==> src/rtl/arith_pkg.sv <==
// Shared definitions for the serial adder: FSM state encodings, default
// operand/chunk widths and a helper that sizes the chunk counter.
package arith_pkg;

  localparam int unsigned DEFAULT_WIDTH = 8;
  localparam int unsigned DEFAULT_CHUNK = 1;

  typedef enum logic [1:0] {
    ST_IDLE = 2'd0,
    ST_RUN  = 2'd1,
    ST_DONE = 2'd2
  } state_e;

  // Smallest counter width able to hold 0..n-1 (at least one bit).
  function automatic int unsigned cnt_width(input int unsigned n);
    return (n > 1) ? $clog2(n) : 1;
  endfunction

endpackage

==> src/rtl/chunk_adder.sv <==
// Combinational CHUNK-bit ripple-carry adder.
// Ports:
//   x, y      : CHUNK-bit addends
//   cin       : carry in to bit 0
//   s         : CHUNK-bit sum
//   cout      : carry out of the top bit
//   c_msb_in  : carry into the top bit (for signed overflow detection)
module chunk_adder #(
  parameter int unsigned CHUNK = 1
) (
  input  logic [CHUNK-1:0] x,
  input  logic [CHUNK-1:0] y,
  input  logic             cin,
  output logic [CHUNK-1:0] s,
  output logic             cout,
  output logic             c_msb_in
);

  // Carry chain: w_c[i] is the carry into bit i.
  logic [CHUNK:0] w_c;

  always_comb begin
    w_c    = '0;
    s      = '0;
    w_c[0] = cin;
    for (int unsigned i = 0; i < CHUNK; i++) begin
      s[i]     = x[i] ^ y[i] ^ w_c[i];
      w_c[i+1] = (x[i] & y[i]) | (w_c[i] & (x[i] ^ y[i]));
    end
  end

  assign cout     = w_c[CHUNK];
  assign c_msb_in = w_c[CHUNK-1];

endmodule

==> src/rtl/serial_adder.sv <==
// Multi-cycle adder/subtractor processing CHUNK bits per clock.
// Ports:
//   clk, rst_n : clock, asynchronous active-low reset
//   start      : request a new operation (accepted only when idle)
//   sub        : 0 = a + b, 1 = a - b (sampled with start)
//   a, b       : WIDTH-bit operands (sampled with start)
//   busy       : operation in progress (RUN or DONE)
//   done       : one-cycle pulse, result valid
//   sum        : WIDTH-bit result, modulo 2^WIDTH
//   carry_out  : carry out of the MSB (1 = no borrow when subtracting)
//   overflow   : two's-complement signed overflow
module serial_adder
  import arith_pkg::*;
#(
  parameter int unsigned WIDTH = DEFAULT_WIDTH,
  parameter int unsigned CHUNK = DEFAULT_CHUNK
) (
  input  logic             clk,
  input  logic             rst_n,
  input  logic             start,
  input  logic             sub,
  input  logic [WIDTH-1:0] a,
  input  logic [WIDTH-1:0] b,
  output logic             busy,
  output logic             done,
  output logic [WIDTH-1:0] sum,
  output logic             carry_out,
  output logic             overflow
);

  localparam int unsigned N     = WIDTH / CHUNK;
  localparam int unsigned CNT_W = cnt_width(N);

  state_e             r_state;
  logic [WIDTH-1:0]   r_a;
  logic [WIDTH-1:0]   r_b;
  logic [WIDTH-1:0]   r_sum;
  logic               r_carry;
  logic               r_ovf;
  logic               r_busy;
  logic               r_done;
  logic [CNT_W-1:0]   r_cnt;

  logic [CHUNK-1:0]   w_s;
  logic               w_cout;
  logic               w_c_msb_in;
  logic               w_last;
  logic [WIDTH-1:0]   w_sum_next;

  chunk_adder #(
    .CHUNK (CHUNK)
  ) u_chunk (
    .x        (r_a[CHUNK-1:0]),
    .y        (r_b[CHUNK-1:0]),
    .cin      (r_carry),
    .s        (w_s),
    .cout     (w_cout),
    .c_msb_in (w_c_msb_in)
  );

  // New chunk enters at the MSB side; works unchanged when CHUNK == WIDTH.
  assign w_sum_next = WIDTH'({w_s, r_sum} >> CHUNK);
  assign w_last     = (r_cnt == CNT_W'(N - 1));

  // Control FSM and datapath registers.
  always_ff @(posedge clk or negedge rst_n) begin
    if (!rst_n) begin
      r_state <= ST_IDLE;
      r_a     <= '0;
      r_b     <= '0;
      r_sum   <= '0;
      r_carry <= 1'b0;
      r_ovf   <= 1'b0;
      r_busy  <= 1'b0;
      r_done  <= 1'b0;
      r_cnt   <= '0;
    end else begin
      r_done <= 1'b0;
      case (r_state)
        ST_IDLE: begin
          if (start) begin
            // Subtraction is a + ~b + 1: the +1 rides in on the carry.
            r_a     <= a;
            r_b     <= sub ? ~b : b;
            r_carry <= sub;
            r_cnt   <= '0;
            r_busy  <= 1'b1;
            r_state <= ST_RUN;
          end
        end
        ST_RUN: begin
          r_a     <= r_a >> CHUNK;
          r_b     <= r_b >> CHUNK;
          r_sum   <= w_sum_next;
          r_carry <= w_cout;
          if (w_last) begin
            r_ovf   <= w_c_msb_in ^ w_cout;
            r_done  <= 1'b1;
            r_state <= ST_DONE;
          end else begin
            r_cnt <= r_cnt + CNT_W'(1);
          end
        end
        ST_DONE: begin
          r_busy  <= 1'b0;
          r_state <= ST_IDLE;
        end
        default: begin
          r_busy  <= 1'b0;
          r_state <= ST_IDLE;
        end
      endcase
    end
  end

  assign busy      = r_busy;
  assign done      = r_done;
  assign sum       = r_sum;
  assign carry_out = r_carry;
  assign overflow  = r_ovf;

endmodule

==> config.mk <==
export PLATFORM = ihp-sg13g2
export DESIGN_NAME = serial_adder
export DESIGN_NICKNAME = d
export VERILOG_FILES = /design/src/rtl/arith_pkg.sv /design/src/rtl/chunk_adder.sv /design/src/rtl/serial_adder.sv
export SDC_FILE = /design/constraint.sdc
export NUM_CORES = 1
export LEC_CHECK = 0
export ABC_AREA = 1
export BUFFER_PORTS_ARGS = -buffer_cell sg13g2_buf_2
export CAP_MARGIN = 20
export CORE_MARGIN = 22
export CORE_UTILIZATION = 55
export CTS_CLUSTER_DIAMETER = 40
export DETAILED_ROUTE_END_ITERATION = 16
export GPL_TIMING_DRIVEN = 0
export PLACE_DENSITY = 0.83
export SYNTH_ARGS = -nofsm -noshare
export SYNTH_HDL_FRONTEND = slang
export SYNTH_SLANG_ARGS = --single-unit
==> constraint.sdc <==
create_clock -name clk -period 1.1 [get_ports clk]
set_input_delay 0.165 -clock clk [delete_from_list [all_inputs] [get_ports clk]]
set_output_delay 0.165 -clock clk [all_outputs]
set_load 0.1 [all_outputs]
# == Word level (Yosys, flattened, before mapping) ==
# Cells that the tools add are included.
# totals
in_bits,20
register_bits,33
# classes
eq_ne,5
n_addsub,1
n_mux,17
n_reduce_logical,7
n_bitwise,8
# op_table
op,n
one-hot mux 8 bit (2 select lines),2
2-to-1 mux 8 bit,3
inverter 8 bit,1
AND reduction 2 bit,4
2-to-1 mux 3 bit,2
"inequality test 2 bit, second input constant",3
one-hot mux 3 bit (2 select lines),1
2-to-1 mux 1 bit,4
2-to-1 mux 2 bit,2
one-hot mux 1 bit (2 select lines),2
one-hot mux 2 bit (2 select lines),1
"adder 3 x 1 -> 3 bit, second input constant",1
"== test 3 bit, second input constant",1
AND reduction 3 bit,1
XOR 1 bit,3
AND 1 bit,2
"== test 2 x 1 -> 1 bit, second input constant",1
logical NOT 2 bit,1
nonzero test 2 bit,1
inverter 1 bit,1
OR 1 bit,1

# == Longest topological paths before layout ==
# Gate-level depths: netlist (run 1).
# logic_depth
ltp_word,4
mapped_depth,8

# == By module ==
# Synthesis (run 1) repeated with hierarchy kept, for this count alone.
# hier_totals
cells_unflattened,171
area_unflattened_um2,2774.2
# by_module_without_submodules
mod,instances,cells_each,seq_area_each_um2,area_per_inst_um2
serial_adder,1,159,1616.6,2678.1
chunk_adder,1,12,0.0,96.2

# == Least setup slack after synthesis (run 1) ==
# Ideal clock, no wire load.
# synth_path
path_type,flip-flop to flip-flop
start,register r_carry (netlist: carry_out)
end,register r_carry (netlist: carry_out)
stages_incl_launch_ff,5
arrival_time_ns,0.763
path_slack_ns,0.211
setup_ns,0.126
required_time_ns,0.974
cell_sequence,dfrbpq_1 > inv_1 > nand2_1 > nand3_1 > a21oi_1
# synth_between
elab_chain_len,3
# synth_rtl
element,line_no,source
"start, declared",serial_adder.sv:38,logic r_carry;
"start signal, assigned",serial_adder.sv:85,r_carry <= sub;
"start signal, assigned",serial_adder.sv:95,r_carry <= w_cout;
AND 1 bit,chunk_adder.sv:28,w_c[i+1] = (x[i] & y[i]) | (w_c[i] & (x[i] ^ y[i]));
OR 1 bit,chunk_adder.sv:28,
one-hot mux 1 bit (2 select lines),serial_adder.sv:79,case (r_state)
# No other way between the ends.
# A chain may end at the register's enable or synchronous reset.

# == Worst setup path after layout (run 1) ==
# layout_path
start,register r_state[0]
end,register r_a[3]
# layout_between
elab_chain_len,3
# layout_rtl
element,line_no,source
"start, declared",serial_adder.sv:34,state_e r_state;
"start signal, assigned",serial_adder.sv:68,r_state <= ST_IDLE;
"start signal, assigned",serial_adder.sv:88,r_state <= ST_RUN;
"start signal, assigned",serial_adder.sv:99,r_state <= ST_DONE;
== test 2 x 1 -> 1 bit / logical NOT 2 bit (equally long branches),serial_adder.sv:79,
nonzero test 2 bit (no source line) / inequality test 2 bit (equally long branches),-,
AND reduction 2 bit (no source line),-,
"end signal, assigned",serial_adder.sv:92,r_a <= r_a >> CHUNK;
"end, declared",serial_adder.sv:35,logic [WIDTH-1:0] r_a;
# Several ways; a longest one is shown, not always the timed one.

==> impl_metrics.yaml, run 1 <==
run_status:
  outcome: "finished clean"
sta:
  worst_hold_slack_ps: 114.3
  slew_headroom_pct: 89.79
  drv_fanout: 0
  setup_ws_ps: 24.57
  fmax_ghz: 0.9299
  worst_slew_pin_slew_ps: 256.1
  setup_viol: 0
  hold_viol: 0
  clock_skew_ps: 6.680
  fin_crit_ps: 1075
  setup_tns_ps: 0
  rsz0062_at_grt: "true"
  min_period_over_period_pct: 97.77
  slew_violations: 0
power:
  p_clk_share_pct: 10.6
  p_comb_share_pct: 44.0
  power.share.switching_pct: 36.34
  power_frac_seq_pct: 45.4
  p_leak_nw: 105.6
  ir_drop_mv: 9.462
  p_switching_mw: 2.116
  power.total_mw: 5.823
  intPower_mw: 3.707
  p_per_area_nw_per_um2: 1603
die:
  io_pins: 32
  die_y_um: 116.2
  core_area_um2: 4899
  dieArea_um2: 13510
  rows: 18
  taps: 0
  die_w_um: 116.2
  start_util_pct: 58.56
placed_design:
  detailedPlace.worstSlack_ps: -466.2
  port_buffers: 30
  place_congestion: 0.5153
  dp_hpwl_mm: 4.107
  postPlaceCellArea_um2: 3242
critical_path:
  critPathSlowestCell: "dfrbpq_2"
  reg2reg_depth: 11
  end_kind: "flip-flop"
  cp_max_fo: 8
  cp.required_ps: 1200
  crit_arrival_ps: 1180
  regToRegSetupSlack_ps: 20
  crit-reg2reg-launch: "r_state[0]"
  critical_path_class: "flip-flop to flip-flop"
  cp-start-kind: "flip-flop"
  crit_chain: "buf_8, buf_8, inv_1, nor2_2, inv_2, buf_8, buf_8, buf_4, buf_8, nor2_1, nor3_2"
  crit_top_cell: "buf_8"
  path_delay_family: "buffers and inverters"
  worst_path_largest_cell_delay_ps: 190
  reg2reg_to: "r_a[3]"
  worst-path-buf-inv: 8
hold_path:
  hold_path_end: "r_a[7]"
  hp-class: "primary input to flip-flop"
  min_from: "a[7]"
  min_delay_path_depth: 3
drt:
  vias_per_cell: 5.708
  wl_metal4_um: 171
  ant_nets: 0
  routed_wl_mm: 5.643
  vias: 1387
  drtPass1Iterations: 4
  wl_per_cell_um: 23.22
  drt-initial-drc-count: 112
  drt-metal2-wl_mm: 3.273
  drc_errors: 0
  route.metal3.wl_mm: 2.170
final_layout:
  finalInstanceArea_um2: 3632
  num_antenna_cells: 0
  layout-drive-gt1-share_pct: 28.81
  seq_area_um2: 1618
  multi_input_area_um2: 1130
  nFillCells: 216
  nets: 258
  area_growth_pct: 26.63
synth:
  synth_fp_nets: 198
  syn_area_um2: 2869
  syn_avg_cell_area_um2: 16.12
  synth_seq_area_share_pct: 56.36
  synth_cell_types: 19
  ys_ff_latch: 33
  netlist_instances: 178
  yosys_warnings: 1
global_routing:
  grt_overflow_total: 0
  antenna_found_initial: 0
  grt_usage_pct: 5.992
  grt_first_pass_wirelength_mm: 9.100
  grt_max_degree: 9
  grt_pass1_vias: 1427
clock_network:
  insertion_delay_ps: 220
  cts_made_buffers: 9
  htree_num_levels: 3
  cts_tree: "done"
  clk_transition_reported_paths_ps: 40
  root_buffer: "buf_4"
  clock-sinks: 33
  cts.path.max_buffers: 2
job:
  max_cap_violations: 0
[metal layers]
| metal | vias up | global-route usage [%] | share of wire, % |
|---|---|---|---|
| Metal1 | 719 | - | - |
| Metal2 | 622 | 16.27 | 58 |
| Metal3 | 43 | 8.691 | 38 |
| Metal4 | 3 | 0 | 3.0 |
| Metal5 | - | 0 | 0.50 |
[worst reg2reg max path, stage delays in order (launching register included)]
cell and delay, ps:
dfrbpq_2 190, buf_8 70, buf_8 70, inv_1 40, nor2_2 70, inv_2 50
buf_8 80, buf_8 80, buf_4 80, buf_8 80, nor2_1 80, nor3_2 50
[stage by stage]
step / utilization, % / cells
after floorplan: - / 178
after global placement: 64.11 / 208
after detailed placement: 66.19 / 222
after CTS: 73.00 / 241
after global routing: 74.15 / 243
final: 74.15 / 243
[cell type report]
type                            count  area share [%]
Buffer                              7           2.997
Clock buffer                        9           3.596
Clock inverter                      7           1.049
Inverter                           14           2.198
Multi-Input combinational cell    124           31.12
Sequential cell                    33           44.56
Timing Repair Buffer               49           14.49
[power by group through the flow]
stage,registers [mW],logic [mW],clock network (mW)
final,2.64,2.56,0.618
after global routing,2.68,2.76,0.678
after CTS,2.63,2.48,0.625
after detailed placement,2.65,2.17,0
after global placement,2.62,2.03,0
after floorplan,3.29,0.970,0
[logic make-up after synthesis]
family / count (synthesis) / synth area share (%)
AND/OR/NAND/NOR: 100 / 27.96
flip-flops: 33 / 56.36
buffers and inverters: 21 / 6.135
AO/OA/AOI/OAI: 15 / 4.870
XOR/XNOR: 8 / 4.048
multiplexers: 1 / 0.6325
[placed cells by master (no fill, tap or decap), types with 2 or more instances in the layout]
cell,n
nand2_1,40
buf_2,33
dfrbpq_1,32
inv_1,19
nor2_1,19
nand3_1,13
buf_4,12
buf_1,11
buf_8,9
o21ai_1,8
nor3_1,8
xnor2_1,7
nand2b_1,7
a21oi_1,6
nor3_2,6
nor2_2,5
inv_2,2
nand2_2,2
[synthesized netlist by cell type]
master / n / area (µm²)
a21o_1: 1 / 12.70
a21oi_1: 6 / 54.43
buf_1: 3 / 21.77
buf_4: 2 / 29.03
buf_8: 2 / 47.17
dfrbpq_1: 33 / 1617
inv_1: 13 / 70.76
inv_2: 1 / 7.258
mux2_1: 1 / 18.14
nand2_1: 40 / 290.3
nand2_2: 2 / 21.77
nand2b_1: 7 / 63.50
nand3_1: 13 / 117.9
nor2_1: 22 / 159.7
nor2_2: 2 / 21.77
nor3_1: 14 / 127.0
o21ai_1: 8 / 72.58
xnor2_1: 7 / 101.6
xor2_1: 1 / 14.52
[state kept, by name, indices dropped and copies added (netlist names)]
signal     flops
busy           1
carry_out      1
done           1
overflow       1
r_a            8
r_b            8
r_cnt          3
r_state        2
sum            8
[how the worst max path moves through the flow]
| stage | start | to | slack (ps) | depth (start not counted) |
|---|---|---|---|---|
| 2_1_floorplan | carry_out | carry_out | 210 | 4 |
| 3_3_place_gp | r_state[0] | r_b[0] | 110 | 8 |
| 3_5_place_dp | r_state[0] | r_b[6] | -470 | 11 |
| 4_1_cts | r_state[0] | r_a[3] | 3 | 9 |
| 5_1_grt | r_state[0] | r_a[4] | -30 | 11 |
| 6_report | r_state[0] | r_a[3] | 20 | 11 |
[repair_timing]
item                                    CTS  global route
hold buffers                              0             0
resized for setup                        27             8
setup buffers                             3             2
cloned                                    0             0
pin swaps                                 2             3
endpoints found under the setup margin   29            27
(Power assumes the default switching activity.)
==> inputs of run 2 (changes only) <==
Settings changed: BUFFER_PORTS_ARGS -buffer_cell sg13g2_buf_2 to default, DONT_BUFFER_PORTS from default to 1, PLACE_DENSITY 0.83 to 0.76, SKIP_CTS_REPAIR_TIMING from default to 1.
==> run 2 against run 1 <==
  * Count of clock-buffer cells in the layout stayed put
  * First-iteration DRC count is 68% lower
  * Combinational power is 30% lower
  * Sequential cell count stayed put
  * Critical endpoint is now sum[5]
==> impl_metrics.yaml, run 2 (synthesis gave the netlist of run 1 again) <==
final_layout:
  layout_common_cells: "40 x nand2_1, 32 x dfrbpq_1, 19 x inv_1"
  num_antenna_cells: 0
  finalNonFillerCells: 212
  area_growth_pct: 18.53
  final_common_cell: "nand2_1"
  nFillCells: 224
  layout-drive-gt1-share_pct: 16.51
  nets: 227
  utilization_pct: 69.41
critical_path:
  regToRegSetupSlack_ps: 40
  path_depth: 8
  path_delay_family: "buffers and inverters"
  cp_max_fo: 8
  crit_arrival_ps: 1150
  cp.required_ps: 1190
  worst_path_largest_cell_delay_ps: 220
  crit_chain: "buf_16, inv_1, nor2_2, buf_2, buf_1, buf_8, nor2_1, a21oi_1"
  critPathSlowestCell: "dfrbpq_2"
  crit-reg2reg-launch: "r_state[0]"
  end_kind: "flip-flop"
  reg2reg_depth: 8
  cp-start-kind: "flip-flop"
  critical_path_class: "flip-flop to flip-flop"
  worst-path-buf-inv: 5
  reg2reg_to: "sum[5]"
global_routing:
  grt_pass1_vias: 1264
  metal4_usage_pct: 0
  grt_max_degree: 34
  use_metal3_pct: 8.171
  grt_overflow_total: 0
  antenna_found_initial: 0
  grt_busiest_layer: "Metal2"
  grt_first_pass_wirelength_mm: 7.797
  use_metal2_pct: 13.79
  grt_usage_pct: 5.311
job:
  max_cap_violations: 0
sta:
  min_period_over_period_pct: 96.06
  setup_viol: 0
  hold_viol: 0
  fmax_ghz: 0.9464
  setup_tns_ps: 0
  drv_fanout: 0
  worst_slew_pin_slew_ps: 491.7
  slew_headroom_pct: 80.39
  fin_crit_ps: 1057
  slew_violations: 0
  clock_skew_ps: 5.223
  setup_ws_ps: 43.38
clock_network:
  clk_transition_reported_paths_ps: 40
  clock-sinks: 33
  root_buffer: "buf_4"
  insertion_delay_ps: 220
  cts_made_buffers: 9
  htree_num_levels: 3
  cts.path.max_buffers: 2
  cts_tree: "done"
die:
  dieArea_um2: 13510
  die_y_um: 116.2
  start_util_pct: 58.56
  die_w_um: 116.2
  rows: 18
  io_pins: 32
  taps: 0
  core_area_um2: 4899
power:
  ir_drop_mv: 7.825
  p_leak_nw: 119.6
  p_per_area_nw_per_um2: 1698
  power.total_mw: 5.773
drt:
  ant_nets: 0
  vias: 1244
  routed_wl_mm: 5.166
  vias_per_cell: 5.868
  drt-initial-drc-count: 36
  drc_errors: 0
  drtPass1Iterations: 4
  wl_per_cell_um: 24.37
placed_design:
  dp_hpwl_mm: 3.531
  port_buffers: 0
  detailedPlace.worstSlack_ps: -478.0
  place_congestion: 0.5036
  post-place-cells: 187
run_status:
  outcome: "finished clean"
hold_path:
  hp-class: "primary input to asynchronous set/reset pin"
-- run 2: cell types whose count changed in the layout (fill, tap and decap cells not counted), moves of 2 or more --
cell and delta:
buf_16 +4, nor3_1 +3, buf_1 +2, buf_8 -4, buf_2 -30, nor3_2 -3, buf_4 -3
-- run 2: per-stage QoR --
stage	cell area [µm²]	hold WS [ps]
after floorplan	2869	261.7
after global placement	2869	273.7
after detailed placement	2934	276.5
after CTS	3103	47.06
after global routing	3400	26.04
final	3400	42.54
-- run 2: layout make-up --
class | instances | area, µm² | area share (%)
plain buffers | 6 | 92.53 | 2.721
clock inverters | 7 | 38.10 | 1.121
flip-flops and latches | 33 | 1618 | 47.60
repair buffers | 19 | 328.4 | 9.658
inverters | 14 | 79.83 | 2.348
multi-input cells | 124 | 1112 | 32.71
clock buffers | 9 | 130.6 | 3.842
-- run 2: where the power goes --
part | switching [mW] | internal [mW]
Combinational | 0.819 | 0.966
Sequential | 0.943 | 2.43
Clock | 0.299 | 0.318
-- run 2: metal layers --
| layer | routed length (µm) | vias up | part of all wire [%] |
|---|---|---|---|
| Metal1 | - | 655 | - |
| Metal2 | 2853 | 567 | 55 |
| Metal3 | 2205 | 22 | 43 |
| Metal4 | 107 | 0 | 2.1 |
| Metal5 | 0 | - | 0 |
-- run 2: worst max path at each step --
stage | start | to | slack [ps]
floorplan | carry_out | carry_out | 210
global placement | r_state[0] | sum[0] | 90
detailed placement | r_state[0] | r_b[0] | -480
CTS | r_state[0] | r_b[2] | -510
global route | r_state[0] | carry_out | -7
finish | r_state[0] | sum[5] | 40
-- run 2: worst reg2reg max path, stage by stage, from the launching register on --
cell and delay [ps]:
dfrbpq_2 220, buf_16 90, inv_1 40, nor2_2 100, buf_2 120, buf_1 120
buf_8 100, nor2_1 30, a21oi_1 80
==> inputs of run 3 (changes only) <==
Settings changed: ABC_AREA 1 to 0, GPL_TIMING_DRIVEN 0 to default.
==> run 3 against run 2 <==
  * Sequential cell count stayed put
  * Count of clock-buffer cells in the layout stayed put
  * Total power is 14% lower
  * Hold slack better by 2.1 ps
  * First-iteration DRC count grew to 3.0 times the previous value
  * Combinational power is 4% lower
  * Global-route usage is 0.23 points higher
  * Non-clock buffer count stayed put
  * Design area is 7.6% lower
  * Sequential share of layout area is 3.9 points higher
==> impl_metrics.yaml, run 3 <==
final_layout:
  num_antenna_cells: 0
  utilization_pct: 64.54
  seq_area_um2: 1617
  nFillCells: 230
  nets: 201
  layout_common_cells: "33 x dfrbpq_1, 20 x o21ai_1, 17 x nand3_1"
  final_common_cell: "dfrbpq_1"
  layout-drive-gt1-share_pct: 12.90
  multi_input_area_um2: 1101
  area_growth_pct: 11.10
  finalInstanceArea_um2: 3141
  finalNonFillerCells: 186
sta:
  clock_skew_ps: 4.427
  setup_tns_ps: 0
  worst_slew_pin_slew_ps: 425.5
  slew_violations: 0
  worst_hold_slack_ps: 44.65
  drv_fanout: 0
  setup_ws_ps: 164.4
  fmax_ghz: 1.069
  rsz0062_at_grt: "false"
  min_period_over_period_pct: 85.06
  setup_viol: 0
  fin_crit_ps: 935.6
  slew_headroom_pct: 83.03
  hold_viol: 0
synth:
  syn_avg_cell_area_um2: 18.48
  netlist_instances: 153
  synth_top_area_share_pct: 57.20
  synth.area.top_cells: "dfrbpq_1 57%, o21ai_1 6.4%, a22oi_1 6.1%"
  syn_area_um2: 2827
  synth_fp_nets: 173
  synth_cell_types: 21
  yosysMostFrequentCell: "dfrbpq_1"
  synth_ff_type: "dfrbpq_1"
  synth.largest_area_cell: "dfrbpq_1"
  synth_seq_area_share_pct: 57.20
  ys_ff_latch: 33
  synthTopCellsByCount: "33 x dfrbpq_1, 20 x o21ai_1, 17 x nand3_1"
  yosys_warnings: 1
clock_network:
  cts_made_buffers: 9
  cts_tree: "done"
  root_buffer: "buf_4"
  htree_num_levels: 3
  clock-sinks: 33
  cts.path.max_buffers: 2
  clk_transition_reported_paths_ps: 40
  insertion_delay_ps: 220
critical_path:
  cp.required_ps: 1180
  cp_max_fo: 8
  cp-start-kind: "flip-flop"
  crit_arrival_ps: 1020
  end_kind: "flip-flop"
  critical_path_class: "flip-flop to flip-flop"
drt:
  routed_wl_mm: 5.087
  ant_nets: 0
  drt-initial-drc-count: 109
  wl_per_cell_um: 27.35
  drtPass1Iterations: 4
  drc_errors: 0
  vias: 1234
  vias_per_cell: 6.634
placed_design:
  port_buffers: 0
  postPlaceCellArea_um2: 2972
  detailedPlace.worstSlack_ps: 173.6
  place_congestion: 0.5112
  dp_hpwl_mm: 3.809
  post-place-cells: 170
power:
  p_per_area_nw_per_um2: 1576
  p_switching_mw: 1.727
  intPower_mw: 3.223
  p_leak_nw: 126.0
  p_clk_share_pct: 12.4
  power_frac_seq_pct: 53.1
  power.share.switching_pct: 34.88
  power.total_mw: 4.950
  ir_drop_mv: 14.71
  p_comb_share_pct: 34.4
die:
  die_w_um: 115.7
  rows: 18
  die_y_um: 115.7
  taps: 0
  io_pins: 32
  dieArea_um2: 13380
  start_util_pct: 58.09
  core_area_um2: 4866
global_routing:
  grt_first_pass_wirelength_mm: 8.208
  grt_overflow_total: 0
  grt_usage_pct: 5.538
  antenna_found_initial: 0
  grt_pass1_vias: 1220
  grt_max_degree: 34
run_status:
  outcome: "finished clean"
job:
  max_cap_violations: 0
hold_path:
  hp-class: "primary input to asynchronous set/reset pin"
run 3: final cells by class:
cell class	instances	area share [%]
Multi-Input combinational cell	103	35.07
Inverter	9	1.618
Timing Repair Buffer	25	6.470
Clock buffer	9	4.159
Sequential cell	33	51.47
Clock inverter	7	1.213
run 3: worst paths after layout:
kind / startpoint / to / slack, ps / cells after the start
max: r_state[1] / r_b[7] / 160 / 5
max reg2reg: r_state[1] / r_b[7] / 160 / 5
min reg2reg: sum[7] / sum[7] / 300 / 2
min in group clk: a[7] / r_a[7] / 80 / 2
max in group asynchronous: rst_n / sum[2] / 1030 / 0
min: rst_n / r_state[0] / 40 / 0
run 3: cells by family (layout without fill, tap and decap cells):
group | count (synthesis) | in the layout | synth area share, %
flops | 33 | 33 | 57.20
compound gates | 42 | 42 | 14.81
simple gates | 42 | 42 | 13.22
buf+inv | 17 | 50 | 3.852
xor+xnor | 10 | 10 | 5.136
mux | 9 | 9 | 5.778
run 3: layer usage:
layer | vias up | wire length, µm | GRT usage [%]
Metal1 | 636 | - | -
Metal2 | 571 | 2609 | 14.32
Metal3 | 27 | 2366 | 8.568
Metal4 | 0 | 111 | 0
Metal5 | - | 0 | 0
run 3: worst max-delay path: stages, from the launching register on:
cell and delay [ps]:
dfrbpq_1 220, buf_1 150, nor2b_2 80, buf_1 170
a22oi_1 90, o21ai_1 100
run 3: power by group through the flow:
| stage | sequential, mW | combinational [mW] | clock [mW] |
|---|---|---|---|
| global placement | 2.62 | 1.66 | 0 |
| floorplan | 3.18 | 0.770 | 0 |
| CTS | 2.63 | 1.71 | 0.637 |
| detailed placement | 2.65 | 1.71 | 0 |
| finish | 2.63 | 1.70 | 0.616 |
| global route | 2.68 | 1.83 | 0.688 |
